File: config.mk
export PLATFORM = asap7
export DESIGN_NAME = signed_product_accumulator_flat
export DESIGN_NICKNAME = d
export VERILOG_FILES = /design/src/rtl/signed_product_accumulator_if.sv /design/src/rtl/signed_product_accumulator.sv /design/src/flat_wrapper.sv
export SDC_FILE = /design/constraint.sdc
export NUM_CORES = 1
export LEC_CHECK = 0
export ABC_AREA = 1
export BUFFER_PORTS_ARGS = -buffer_cell BUFx2_ASAP7_75t_R
export CORE_MARGIN = 1
export CORE_UTILIZATION = 44
export CORNER = WC
export DETAILED_ROUTE_END_ITERATION = 12
export HOLD_SLACK_MARGIN = 5.0
export PLACE_DENSITY_LB_ADDON = 0.05
export REMOVE_ABC_BUFFERS = 1
export SLEW_MARGIN = 15
export SYNTH_ARGS = -nofsm -noshare
export SYNTH_HDL_FRONTEND = slang
export SYNTH_SLANG_ARGS = --single-unit
File: constraint.sdc
# times in ps, capacitances in fF
create_clock -name clk -period 980 [get_ports clk]
set_input_delay 98 -clock clk [delete_from_list [all_inputs] [get_ports clk]]
set_output_delay 98 -clock clk [all_outputs]
set_load 1 [all_outputs]
File: src/rtl/signed_product_accumulator_if.sv
// Product-in / sum-out handshake bundle for signed_product_accumulator.
// The master drives products and takes results; the slave is the accumulator.
interface signed_product_accumulator_if #(
  parameter int unsigned PROD_W = 16,
  parameter int unsigned ACC_W  = 24
);
  logic              in_valid;
  logic              in_ready;
  logic [PROD_W-1:0] in_product;
  logic              out_valid;
  logic              out_ready;
  logic [ACC_W-1:0]  out_sum;
  logic              out_sat;
  logic [7:0]        beat_cnt;

  modport master (
    output in_valid, in_product, out_ready,
    input  in_ready, out_valid, out_sum, out_sat, beat_cnt
  );

  modport slave (
    input  in_valid, in_product, out_ready,
    output in_ready, out_valid, out_sum, out_sat, beat_cnt
  );
endinterface

File: src/rtl/signed_product_accumulator.sv
// Sums COUNT signed products with per-beat saturation and holds the result
// on a valid/ready output until consumed; clr aborts any partial or held result.
module signed_product_accumulator #(
  parameter int unsigned PROD_W = 16,
  parameter int unsigned ACC_W  = 24,
  parameter int unsigned COUNT  = 8
) (
  input  logic                         clk,
  input  logic                         rst_n,
  input  logic                         clr,
  signed_product_accumulator_if.slave  bus
);

  localparam int unsigned SUM_W = ACC_W + 1;
  localparam logic [ACC_W-1:0] ACC_MAX   = {1'b0, {(ACC_W-1){1'b1}}};
  localparam logic [ACC_W-1:0] ACC_MIN   = {1'b1, {(ACC_W-1){1'b0}}};
  localparam logic [7:0]       LAST_BEAT = 8'(COUNT - 1);

  typedef enum logic [1:0] {IDLE, ACCUM, HOLD} state_e;

  state_e           state_q;
  logic [ACC_W-1:0] acc_q;
  logic             sat_q;
  logic [7:0]       beat_cnt_q;
  logic             in_ready_q;
  logic             out_valid_q;
  logic [ACC_W-1:0] out_sum_q;
  logic             out_sat_q;

  logic [SUM_W-1:0] prod_ext;
  logic [SUM_W-1:0] sum_wide;
  logic             clamp;
  logic [ACC_W-1:0] acc_d;
  logic             sat_d;
  logic             accept;

  // Saturating add at ACC_W+1 bits; the two top bits differ only on overflow.
  always_comb begin
    prod_ext = {{(SUM_W-PROD_W){bus.in_product[PROD_W-1]}}, bus.in_product};
    sum_wide = {acc_q[ACC_W-1], acc_q} + prod_ext;
    clamp    = sum_wide[ACC_W] ^ sum_wide[ACC_W-1];
    acc_d    = sum_wide[ACC_W-1:0];
    if (clamp) begin
      acc_d = sum_wide[ACC_W] ? ACC_MIN : ACC_MAX;
    end
    sat_d  = sat_q | clamp;
    accept = bus.in_valid && in_ready_q;
  end

  always_ff @(posedge clk or negedge rst_n) begin
    if (!rst_n) begin
      state_q     <= IDLE;
      acc_q       <= '0;
      sat_q       <= 1'b0;
      beat_cnt_q  <= '0;
      in_ready_q  <= 1'b1;
      out_valid_q <= 1'b0;
      out_sum_q   <= '0;
      out_sat_q   <= 1'b0;
    end else if (clr) begin
      state_q     <= IDLE;
      acc_q       <= '0;
      sat_q       <= 1'b0;
      beat_cnt_q  <= '0;
      in_ready_q  <= 1'b1;
      out_valid_q <= 1'b0;
    end else begin
      case (state_q)
        IDLE: begin
          if (accept) begin
            acc_q      <= prod_ext[ACC_W-1:0];
            sat_q      <= 1'b0;
            beat_cnt_q <= 8'd1;
            if (COUNT == 1) begin
              state_q     <= HOLD;
              in_ready_q  <= 1'b0;
              out_valid_q <= 1'b1;
              out_sum_q   <= prod_ext[ACC_W-1:0];
              out_sat_q   <= 1'b0;
            end else begin
              state_q <= ACCUM;
            end
          end
        end
        ACCUM: begin
          if (accept) begin
            acc_q      <= acc_d;
            sat_q      <= sat_d;
            beat_cnt_q <= beat_cnt_q + 8'd1;
            if (beat_cnt_q == LAST_BEAT) begin
              state_q     <= HOLD;
              in_ready_q  <= 1'b0;
              out_valid_q <= 1'b1;
              out_sum_q   <= acc_d;
              out_sat_q   <= sat_d;
            end
          end
        end
        HOLD: begin
          // Result and flags stay frozen under back-pressure; out_sum persists afterwards.
          if (bus.out_ready) begin
            state_q     <= IDLE;
            in_ready_q  <= 1'b1;
            out_valid_q <= 1'b0;
            beat_cnt_q  <= '0;
          end
        end
        default: begin
          state_q     <= IDLE;
          in_ready_q  <= 1'b1;
          out_valid_q <= 1'b0;
          beat_cnt_q  <= '0;
        end
      endcase
    end
  end

  assign bus.in_ready  = in_ready_q;
  assign bus.out_valid = out_valid_q;
  assign bus.out_sum   = out_sum_q;
  assign bus.out_sat   = out_sat_q;
  assign bus.beat_cnt  = beat_cnt_q;

endmodule

File: src/flat_wrapper.sv
// flat-port wrapper written by rule: the top's interface ports become plain ports
module signed_product_accumulator_flat 
#(
  parameter int unsigned PROD_W = 16,
  parameter int unsigned ACC_W  = 24,
  parameter int unsigned COUNT  = 8
)
  (clk, rst_n, clr, bus_in_valid, bus_in_product, bus_out_ready, bus_in_ready, bus_out_valid, bus_out_sum, bus_out_sat, bus_beat_cnt);
  signed_product_accumulator_if #(.PROD_W(PROD_W), .ACC_W(ACC_W)) bus_i ();
  input  logic clk;
  input  logic rst_n;
  input  logic clr;
  input wire logic [$bits(bus_i.in_valid)-1:0] bus_in_valid;
  input wire logic [$bits(bus_i.in_product)-1:0] bus_in_product;
  input wire logic [$bits(bus_i.out_ready)-1:0] bus_out_ready;
  output wire logic [$bits(bus_i.in_ready)-1:0] bus_in_ready;
  output wire logic [$bits(bus_i.out_valid)-1:0] bus_out_valid;
  output wire logic [$bits(bus_i.out_sum)-1:0] bus_out_sum;
  output wire logic [$bits(bus_i.out_sat)-1:0] bus_out_sat;
  output wire logic [$bits(bus_i.beat_cnt)-1:0] bus_beat_cnt;
  assign bus_i.in_valid = bus_in_valid;
  assign bus_i.in_product = bus_in_product;
  assign bus_i.out_ready = bus_out_ready;
  assign bus_in_ready = bus_i.in_ready;
  assign bus_out_valid = bus_i.out_valid;
  assign bus_out_sum = bus_i.out_sum;
  assign bus_out_sat = bus_i.out_sat;
  assign bus_beat_cnt = bus_i.beat_cnt;
  signed_product_accumulator #(.PROD_W(PROD_W), .ACC_W(ACC_W), .COUNT(COUNT)) u_core (.clk(clk), .rst_n(rst_n), .clr(clr), .bus(bus_i));
endmodule
==> results.yml, run 1 <==
drt:
  wirelength_mm: 1.46
  wl_per_cell_um: 1.86
  drc: 0
  viasPerCell: 6.44
  top_layer_used: "M5"
  routed-wl-m3_um: 717
  via_count: 5046
  drtIter0Drc: 51
  antenna_left: 0
  wl_m4_um: 99
  first_pass_iters: 3
  m2_length_um: 603
clock_tree:
  insertion_delay_ps: 92
  cts_sinks: 62
  ctsHoldBuffers: 0
  clockBufferDepth: 2
  ctsResizeCount: 0
  path_clk_slew_ps: 35
  htreeDepth: 3
  root_buffer: "BUFx4"
  cts_setup_buffers: 0
  cts_buffers: 9
  cts_tree: "built"
global_routing:
  first_global_vias: 4800
  grt.total_usage_pct: 8.66
  grt_first_pass_wirelength_mm: 2.33
  grt_overflow: 0
  grt_max_degree: 37
worst_setup_path:
  end_kind: "flip-flop"
  crit_end: "u_core.sat_q"
  r2r_slack_ps: 125
  cp-startpoint: "u_core.acc_q[6]"
  worst-path-max-fanout: 11
  reg2reg_depth: 16
  worstSetupPathType: "reg2reg"
  cp.required_ps: 1045
  worstReg2RegStart: "u_core.acc_q[6]"
  arrival_ps: 920
  reg2reg_to: "u_core.sat_q"
  crit_path_start_kind: "flip-flop"
power_and_ir_drop:
  cellPowerDensity_mw_per_mm2: 2670
  vdd.ir_drop.worst_mv: 0.797
  leakage_nw: 838
timing:
  slew_violations: 0
  period_minus_slack_ps: 855
  rsz0062_at_grt: "false"
  finalSetupViolCount: 0
  worstMarginPinSlew_ps: 233
  worst_hold_slack_ps: 15.2
  hold_viol: 0
  max_freq_ghz: 1.17
  max_slew_margin_pct: 27.1
  setup_tns_ps: 0
  finClkSkew_ps: 5.78
  fin_crit_sh_pct: 87.2
cells_and_area:
  antenna_cells: 0
  final_area_um2: 81.7
  fillers: 923
  final_cell_count_no_fill: 783
  synthToLayoutAreaGrowth_pct: 13.8
  layout_commonest_cell: "INVx1"
  final_util_pct: 50.5
  drive_above_1_share_pct: 26.6
  nets: 707
  mostFrequentLayoutCells: "INVx1, DFFASRHQNx1, TIEHIx1, NOR2x1, BUFx2"
placed_design:
  dpl.hpwl_mm: 1.13
  placed_area_um2: 79.7
  place_inst: 767
  portBuffers: 55
  place.gp.congestion: 0.555
synthesis:
  syn_inst: 571
  yosysSeqAreaShare_pct: 32.7
  yosys_warnings: 1
  syn_area_um2: 71.8
  async_flop_share_pct: 100
  ys.flop_type: "DFFASRHQNx1"
  synth.avg_cell_area_um2: 0.126
  ys_ff_latch: 62
  synth_cell_types: 40
die:
  start_util_pct: 44.4
  die_h_um: 14.8
  row_count: 47
  dieArea_um2: 218
  die_w_um: 14.8
  core_area_um2: 162
  io_pins: 56
job:
  cap_violations: 0
min_path:
  hold_class: "in2async"
run_status:
  status: "completed"
[cell families (layout without fill, tap and decap cells)]
kind of cell | after synthesis | in the layout | synth area share [%]
AOI/OAI and AO/OA | 191 | 191 | 29.6
buffers and inverters | 138 | 195 | 10.3
adders and majority gates | 4 | 4 | 0.934
xor gates and xnor gates | 36 | 36 | 8.29
other | 1 | 62 | 0.0609
DFF | 62 | 62 | 32.7
and+or+nand+nor | 139 | 139 | 18.0
[registers in the layout, summed over array words and instances, names as in the netlist]
name / flops
u_core.bus.in_ready: 1
u_core.sat_q: 1
u_core.bus.beat_cnt: 8
u_core.bus.out_valid: 1
u_core.bus.out_sat: 1
u_core.bus.out_sum: 24
u_core.acc_q: 24
u_core.state_q: 2
[layer usage]
metal / vias up / global-route usage, %
M1: 1966 / -
M2: 2822 / 19.8
M3: 212 / 17.6
M4: 46 / 2.53
M5: 0 / 2.33
M6: 0 / 0
M7: - / 0
[final cells by class]
| type | instances | area, µm² | area share (%) |
|---|---|---|---|
| Multi-Input combinational cell | 370 | 40.8 | 50.0 |
| Sequential cell | 62 | 23.5 | 28.8 |
| Inverter | 119 | 5.51 | 6.75 |
| Timing Repair Buffer | 60 | 4.42 | 5.41 |
| Tap cell | 94 | 2.74 | 3.36 |
| Tie cell | 62 | 2.71 | 3.32 |
| Clock buffer | 13 | 1.71 | 2.09 |
| Clock inverter | 3 | 0.262 | 0.321 |
[report_power, final]
part           internal [mW]  switching, mW
Clock                 0.0268         0.0233
Combinational         0.0467         0.0684
Sequential            0.0467        0.00569
[through the flow]
stage	total power, mW	setup WS [ps]
3_3_place_gp	0.169	143
3_5_place_dp	0.170	118
4_1_cts	0.220	126
5_1_grt	0.229	87.4
6_report	0.218	125
2_1_floorplan	0.152	141
[worst max-delay path, stage by stage (launching register included)]
cell and delay, ps:
DFFASRHQNx1 120, XNOR2x1 61, NAND2x1 43, INVx2 25
AOI21x1 23, OAI21x1 34, AOI21x1 37, OAI21x1 26
INVx1 17, OA211x2 43, FAx1 89, AND2x2 87
INVx1 35, NAND2x1 74, INVx1 43, NAND2x1 29
OA21x2 36
[cell usage after synthesis, types with 2 or more instances]
cell | instances | area share [%]
XNOR2x2 | 14 | 3.1
AO32x1 | 3 | 0.49
NAND3x1 | 3 | 0.67
XNOR2x1 | 8 | 2.0
AO21x2 | 2 | 0.28
AO21x1 | 36 | 4.4
OAI21x1 | 45 | 7.3
XOR2x1 | 4 | 0.98
DFFASRHQNx1 | 62 | 33
OR3x1 | 5 | 0.61
NAND2x2 | 2 | 0.41
BUFx3 | 4 | 0.49
NAND2x1 | 24 | 2.9
AND2x4 | 2 | 0.41
INVx1 | 107 | 6.5
FAx1 | 2 | 0.57
NOR2x1 | 59 | 7.2
BUFx12f | 2 | 0.73
AO22x1 | 3 | 0.55
AND2x2 | 27 | 3.3
OA211x2 | 2 | 0.33
BUFx2 | 12 | 1.2
MAJx2 | 2 | 0.37
AOI22x1 | 9 | 1.8
AO221x1 | 5 | 1.0
INVx2 | 9 | 0.73
AOI21x1 | 56 | 9.1
NOR2x2 | 4 | 0.81
OA21x2 | 29 | 4.1
XOR2x2 | 10 | 2.2
AND3x1 | 10 | 1.2
[how the worst min path moves through the flow]
| stage | end | slack, ps | startpoint | depth (start not counted) |
|---|---|---|---|---|
| finish | u_core.bus.out_sum[12] | 15 | rst_n | 1 |
| global route | u_core.bus.out_sum[12] | 9 | rst_n | 1 |
| CTS | u_core.bus.out_sum[12] | 15 | rst_n | 1 |
| detailed placement | u_core.bus.out_valid | 84 | u_core.bus.out_valid | 1 |
| global placement | u_core.bus.out_valid | 83 | u_core.bus.out_valid | 1 |
| floorplan | u_core.bus.in_ready | 55 | rst_n | 0 |
Power figures use the tool's default switching activity.
==> inputs of run 2 (changes only) <==
==> constraint.sdc (replaced) <==
# times in ps, capacitances in fF
create_clock -name clk -period 980 [get_ports clk]
set_input_delay 0 -clock clk [delete_from_list [all_inputs] [get_ports clk]]
set_output_delay 0 -clock clk [all_outputs]
set_load 1 [all_outputs]
==> run 2 against run 1 <==
- combinational power rose by 3%
- via count rose by 5.3%
- first-iteration DRC count rose by 75%
- register-to-register slack improved by 6 ps
- power rose by 1.5%
- worst setup slack improved by 5.6 ps
- hold slack got worse by 5.4 ps
- clock skew rose by 0.55 ps
- count of clock-buffer cells in the layout did not move
- routed wire length rose by 3.4%
- sequential share of layout area fell by 1.4 points
- largest cell class unchanged
- highest routed layer unchanged
==> results.yml, run 2 (same netlist as run 1, synthesis figures left out) <==
drt:
  drtIter0Drc: 89
  top_layer_used: "M5"
  wl_per_cell_um: 1.80
  wl_m4_um: 94
  wirelength_mm: 1.51
  via_count: 5314
  m2_length_um: 620
  viasPerCell: 6.36
  antenna_left: 0
  first_pass_iters: 2
  drc: 0
  routed-wl-m3_um: 748
timing:
  worstMarginPinSlew_ps: 239
  slew_violations: 0
  setup_ws_ps: 131
  fin_crit_sh_pct: 86.7
  worst_hold_slack_ps: 9.73
  setup_tns_ps: 0
  rsz0062_at_grt: "false"
  finClkSkew_ps: 6.32
  period_minus_slack_ps: 849
  max_slew_margin_pct: 25.5
  finalSetupViolCount: 0
  hold_viol: 0
  max_freq_ghz: 1.18
cells_and_area:
  drive_above_1_share_pct: 31.8
  synthToLayoutAreaGrowth_pct: 19.5
  nets: 760
  antenna_cells: 0
  final_util_pct: 53.1
  layout_commonest_cell: "BUFx2"
  final_area_um2: 85.8
  mostFrequentLayoutCells: "BUFx2, INVx1, DFFASRHQNx1, TIEHIx1, NOR2x1"
  final_cell_count_no_fill: 836
power_and_ir_drop:
  internal-power_mw: 0.123
  seq_power_share_pct: 23.7
  pwr-share-clk_pct: 22.3
  vdd.ir_drop.worst_mv: 0.737
  pwr-share-comb_pct: 54.0
  switching_share_pct: 44.3
  p_sw_mw: 0.0982
  leakage_nw: 899
  total_power_mw: 0.222
  cellPowerDensity_mw_per_mm2: 2580
clock_tree:
  root_buffer: "BUFx4"
  cts_buffers: 9
  ctsResizeCount: 0
  cts_sinks: 62
  cts_tree: "built"
  path_clk_slew_ps: 33
  insertion_delay_ps: 93
  clockBufferDepth: 2
  htreeDepth: 3
placed_design:
  place_inst: 767
  pre_cts_ws_ps: 138
  dpl.hpwl_mm: 1.13
  placed_area_um2: 79.7
  portBuffers: 55
  place.gp.congestion: 0.557
global_routing:
  grt.total_usage_pct: 8.95
  first_global_vias: 5066
  grt_max_degree: 37
  grt_first_pass_wirelength_mm: 2.45
  grt_overflow: 0
worst_setup_path:
  crit_path_start_kind: "flip-flop"
  end_kind: "flip-flop"
  worstSetupPathType: "reg2reg"
  max_stage_delay_ps: 118
  arrival_ps: 915
  crit_chain: "XNOR2x1 -> NAND2x1 -> INVx2 -> AOI21x1 -> OAI21x1 -> AOI21x1 -> OAI21x1 -> INVx1 -> OA211x2 -> FAx1 -> AND2x2 -> INVx1 -> NAND2x1 -> INVx1 -> NAND2x1 -> OA21x2"
  worst-path-max-fanout: 11
  critPathSlowestCell: "DFFASRHQNx1"
  cp.required_ps: 1045
job:
  cap_violations: 0
min_path:
  hold_class: "in2reg"
die:
  die_h_um: 14.8
  io_pins: 56
  die_w_um: 14.8
  row_count: 47
  start_util_pct: 44.4
  core_area_um2: 162
  dieArea_um2: 218
run_status:
  status: "completed"
==> run 2: changes by cell type in the layout (fill, tap and decap cells not counted), sizes merged <==
cell | before | now
BUF | 73 | 126
==> run 2: cell type report <==
| cell class | instances | area [µm²] |
|---|---|---|
| Clock buffer | 13 | 1.68 |
| Clock inverter | 3 | 0.277 |
| Fill cell | 904 | 75.9 |
| Inverter | 119 | 5.51 |
| Multi-Input combinational cell | 370 | 40.8 |
| Sequential cell | 62 | 23.5 |
| Tap cell | 94 | 2.74 |
| Tie cell | 62 | 2.71 |
| Timing Repair Buffer | 113 | 8.56 |
==> run 2: metal layers <==
| layer | vias to the layer above | track usage [%] |
|---|---|---|
| M1 | 2073 | - |
| M2 | 2963 | 20.9 |
| M3 | 232 | 18.1 |
| M4 | 46 | 1.97 |
| M5 | 0 | 2.69 |
| M6 | 0 | 0 |
| M7 | - | 0 |
==> run 2: path summary, 6_finish.rpt <==
path                            cells after the start            startpoint  slack (ps)                      to
max in group asynchronous                           8                 rst_n         828     u_core.bus.in_ready
worst min register to register                      1  u_core.bus.out_valid          84    u_core.bus.out_valid
worst max-delay path                               16       u_core.acc_q[6]         131            u_core.sat_q
worst min-delay path                                4     bus_in_product[6]          10         u_core.acc_q[6]
min in group asynchronous                           6                 rst_n          12  u_core.bus.out_sum[12]
worst max register to register                     16       u_core.acc_q[6]         131            u_core.sat_q
==> run 2: worst max-delay path: cells and delay by family (launching register included) <==
family	cells	cell delay, ps
XOR/XNOR	1	61
adder cells (fa/ha/maj)	1	86
flip-flops	1	118
AO/OA/AOI/OAI	6	200
buffers and inverters	4	119
AND/OR/NAND/NOR	4	234
==> run 2: timing repair <==
item | in CTS | in global routing
endpoints found under the setup margin | 0 | 0
setup buffers | 0 | 0
hold endpoints to repair | 53 | 4
hold buffers | 50 | 1
==> run 2: power by group through the flow <==
| stage | clock, mW | sequential, mW | combinational (mW) |
|---|---|---|---|
| floorplan | 0 | 0.0528 | 0.0992 |
| finish | 0.0494 | 0.0525 | 0.120 |
| detailed placement | 0 | 0.0536 | 0.116 |
| global route | 0.0526 | 0.0530 | 0.127 |
| global placement | 0 | 0.0535 | 0.116 |
| CTS | 0.0506 | 0.0526 | 0.119 |
==> inputs of run 3 (changes only) <==
--- a/config.mk
+++ b/config.mk
@@ -12,4 +12,5 @@
 export CORNER = WC
 export DETAILED_ROUTE_END_ITERATION = 12
+export GPL_TIMING_DRIVEN = 0
 export HOLD_SLACK_MARGIN = 5.0
 export PLACE_DENSITY_LB_ADDON = 0.05
==> constraint.sdc (replaced) <==
# times in ps, capacitances in fF
create_clock -name clk -period 980 [get_ports clk]
set_input_delay 147 -clock clk [delete_from_list [all_inputs] [get_ports clk]]
set_output_delay 147 -clock clk [all_outputs]
set_load 1 [all_outputs]
==> run 3 against run 2 <==
- non-clock buffer count shrank 49
- largest cell class unchanged
- first-iteration DRC count grew 1.1%
- hold slack better by 40 ps
- largest power group unchanged
- critical path type unchanged
- highest routed layer unchanged
- critical endpoint is now u_core.acc_q[6]
==> results.yml, run 3 (same netlist as run 1, synthesis figures left out) <==
power_and_ir_drop:
  switching_share_pct: 46.7
  pwr-share-clk_pct: 20.3
  leakage_nw: 873
  pwr-share-comb_pct: 55.0
  cellPowerDensity_mw_per_mm2: 2570
  vdd.ir_drop.worst_mv: 0.814
  p_sw_mw: 0.0993
  total_power_mw: 0.213
  internal-power_mw: 0.112
  seq_power_share_pct: 24.7
timing:
  max_slew_margin_pct: 30.2
  finalSetupViolCount: 0
  setup_tns_ps: 0
  rsz0062_at_grt: "false"
  setup_ws_ps: 51.1
  period_minus_slack_ps: 929
  worstMarginPinSlew_ps: 223
  finClkSkew_ps: 6.55
  max_freq_ghz: 1.08
  slew_violations: 0
  fin_crit_sh_pct: 94.8
  hold_viol: 0
drt:
  antenna_left: 0
  drc: 0
  viasPerCell: 6.48
  wl_m4_um: 109
  wl_per_cell_um: 1.82
  drtIter0Drc: 90
  via_count: 5100
  wirelength_mm: 1.43
  m2_length_um: 588
  first_pass_iters: 3
  routed-wl-m3_um: 693
placed_design:
  place.gp.congestion: 0.545
  pre_cts_ws_ps: -77.4
  portBuffers: 55
  dpl.hpwl_mm: 1.14
die:
  core_area_um2: 162
  die_w_um: 14.8
  die_h_um: 14.8
  start_util_pct: 44.4
  dieArea_um2: 218
  io_pins: 56
  row_count: 47
worst_setup_path:
  arrival_ps: 992
  cp-startpoint: "u_core.acc_q[3]"
  reg2reg_depth: 18
  worst-path-max-fanout: 14
  cp.required_ps: 1043
  crit_path_start_kind: "flip-flop"
  worstReg2RegStart: "u_core.acc_q[3]"
  r2r_slack_ps: 51
  end_kind: "flip-flop"
  reg2reg_to: "u_core.acc_q[6]"
  worstSetupPathType: "reg2reg"
job:
  cap_violations: 0
global_routing:
  grt_overflow: 0
  grt_max_degree: 34
  first_global_vias: 4782
  grt_first_pass_wirelength_mm: 2.30
  grt.total_usage_pct: 8.47
cells_and_area:
  antenna_cells: 0
  drive_above_1_share_pct: 27.6
  nets: 711
  mostFrequentLayoutCells: "INVx1, DFFASRHQNx1, TIEHIx1, NOR2x1, AOI21x1"
  layout_commonest_cell: "INVx1"
  synthToLayoutAreaGrowth_pct: 15.3
clock_tree:
  clockBufferDepth: 2
  cts_buffers: 9
  insertion_delay_ps: 94
  path_clk_slew_ps: 35
  cts_sinks: 62
  htreeDepth: 3
  root_buffer: "BUFx4"
  cts_tree: "built"
min_path:
  hold_class: "in2async"
run_status:
  status: "completed"
[run 3: cell types whose count changed in the layout (fill, tap and decap cells not counted), moves of 2 or more]
cell     before  now
BUFx16f       0    2
BUFx2       109   54
BUFx4f        0    6
BUFx3         2    0
BUFx10        3    1
INVx1       107  105
INVx4         1    4
INVx2         9   11
[run 3: layer usage]
| layer | global-route usage (%) | part of all wire [%] | vias up |
|---|---|---|---|
| M1 | - | - | 1974 |
| M2 | 19.9 | 41 | 2855 |
| M3 | 16.6 | 48 | 228 |
| M4 | 2.40 | 7.6 | 43 |
| M5 | 2.56 | 2.7 | 0 |
| M6 | 0 | 0 | 0 |
| M7 | 0 | 0 | - |
[run 3: how the worst max path moves through the flow]
stage                                  to  slack [ps]
after floorplan           u_core.acc_q[6]         110
after CTS                 u_core.acc_q[6]         0.6
after global placement    u_core.acc_q[6]         -76
after global routing      u_core.acc_q[6]           5
after detailed placement  u_core.acc_q[6]         -77
final                     u_core.acc_q[6]          51
[run 3: stage by stage]
step	utilization [%]	instances	cell area [µm²]	hold slack (ps)
floorplan	-	613	72.6	79.8
global placement	49.0	762	79.3	82.9
detailed placement	50.0	771	80.9	85.9
CTS	51.0	787	82.6	45.7
global route	51.2	787	82.7	41.1
finish	51.2	787	82.7	49.5
[run 3: repair_timing]
action | in CTS | in global routing
gates cloned | 0 | 0
endpoints found under the hold margin | 0 | 0
endpoints found under the setup margin | 3 | 8
hold buffers | 0 | 0
resized for setup | 1 | 3
pin swaps | 0 | 1
setup buffers | 0 | 0
[run 3: area by class of cell]
class                      count  area (µm²)
sequential                    62        23.5
inverter                     119        5.54
multi-input combinational    370        41.0
fill                         908        79.0
timing repair buffer          64        5.58
tap                           94        2.74
clock inverter                 6       0.554
clock buffer                  10        1.09
tie                           62        2.71
[run 3: worst max-delay path, stage by stage (launching register included)]
cell and delay [ps]:
DFFASRHQNx1 111, INVx1 31, NOR2x1 35, NOR2x2 24, NAND2x1 24, INVx2 20, NAND2x1 16, OAI21x1 40
AOI21x1 35, OAI21x1 32, INVx1 17, OA211x2 52, FAx1 139, AND2x4 77, INVx2 59, NAND2x2 54
INVx1 44, AO21x1 44, AO221x1 39
[run 3: power groups by stage]
stage,clock (mW),combinational [mW],sequential (mW)
after floorplan,0,0.0992,0.0528
after global placement,0,0.115,0.0536
after detailed placement,0,0.116,0.0536
after CTS,0.0439,0.117,0.0525
after global routing,0.0460,0.124,0.0528
final,0.0432,0.117,0.0524
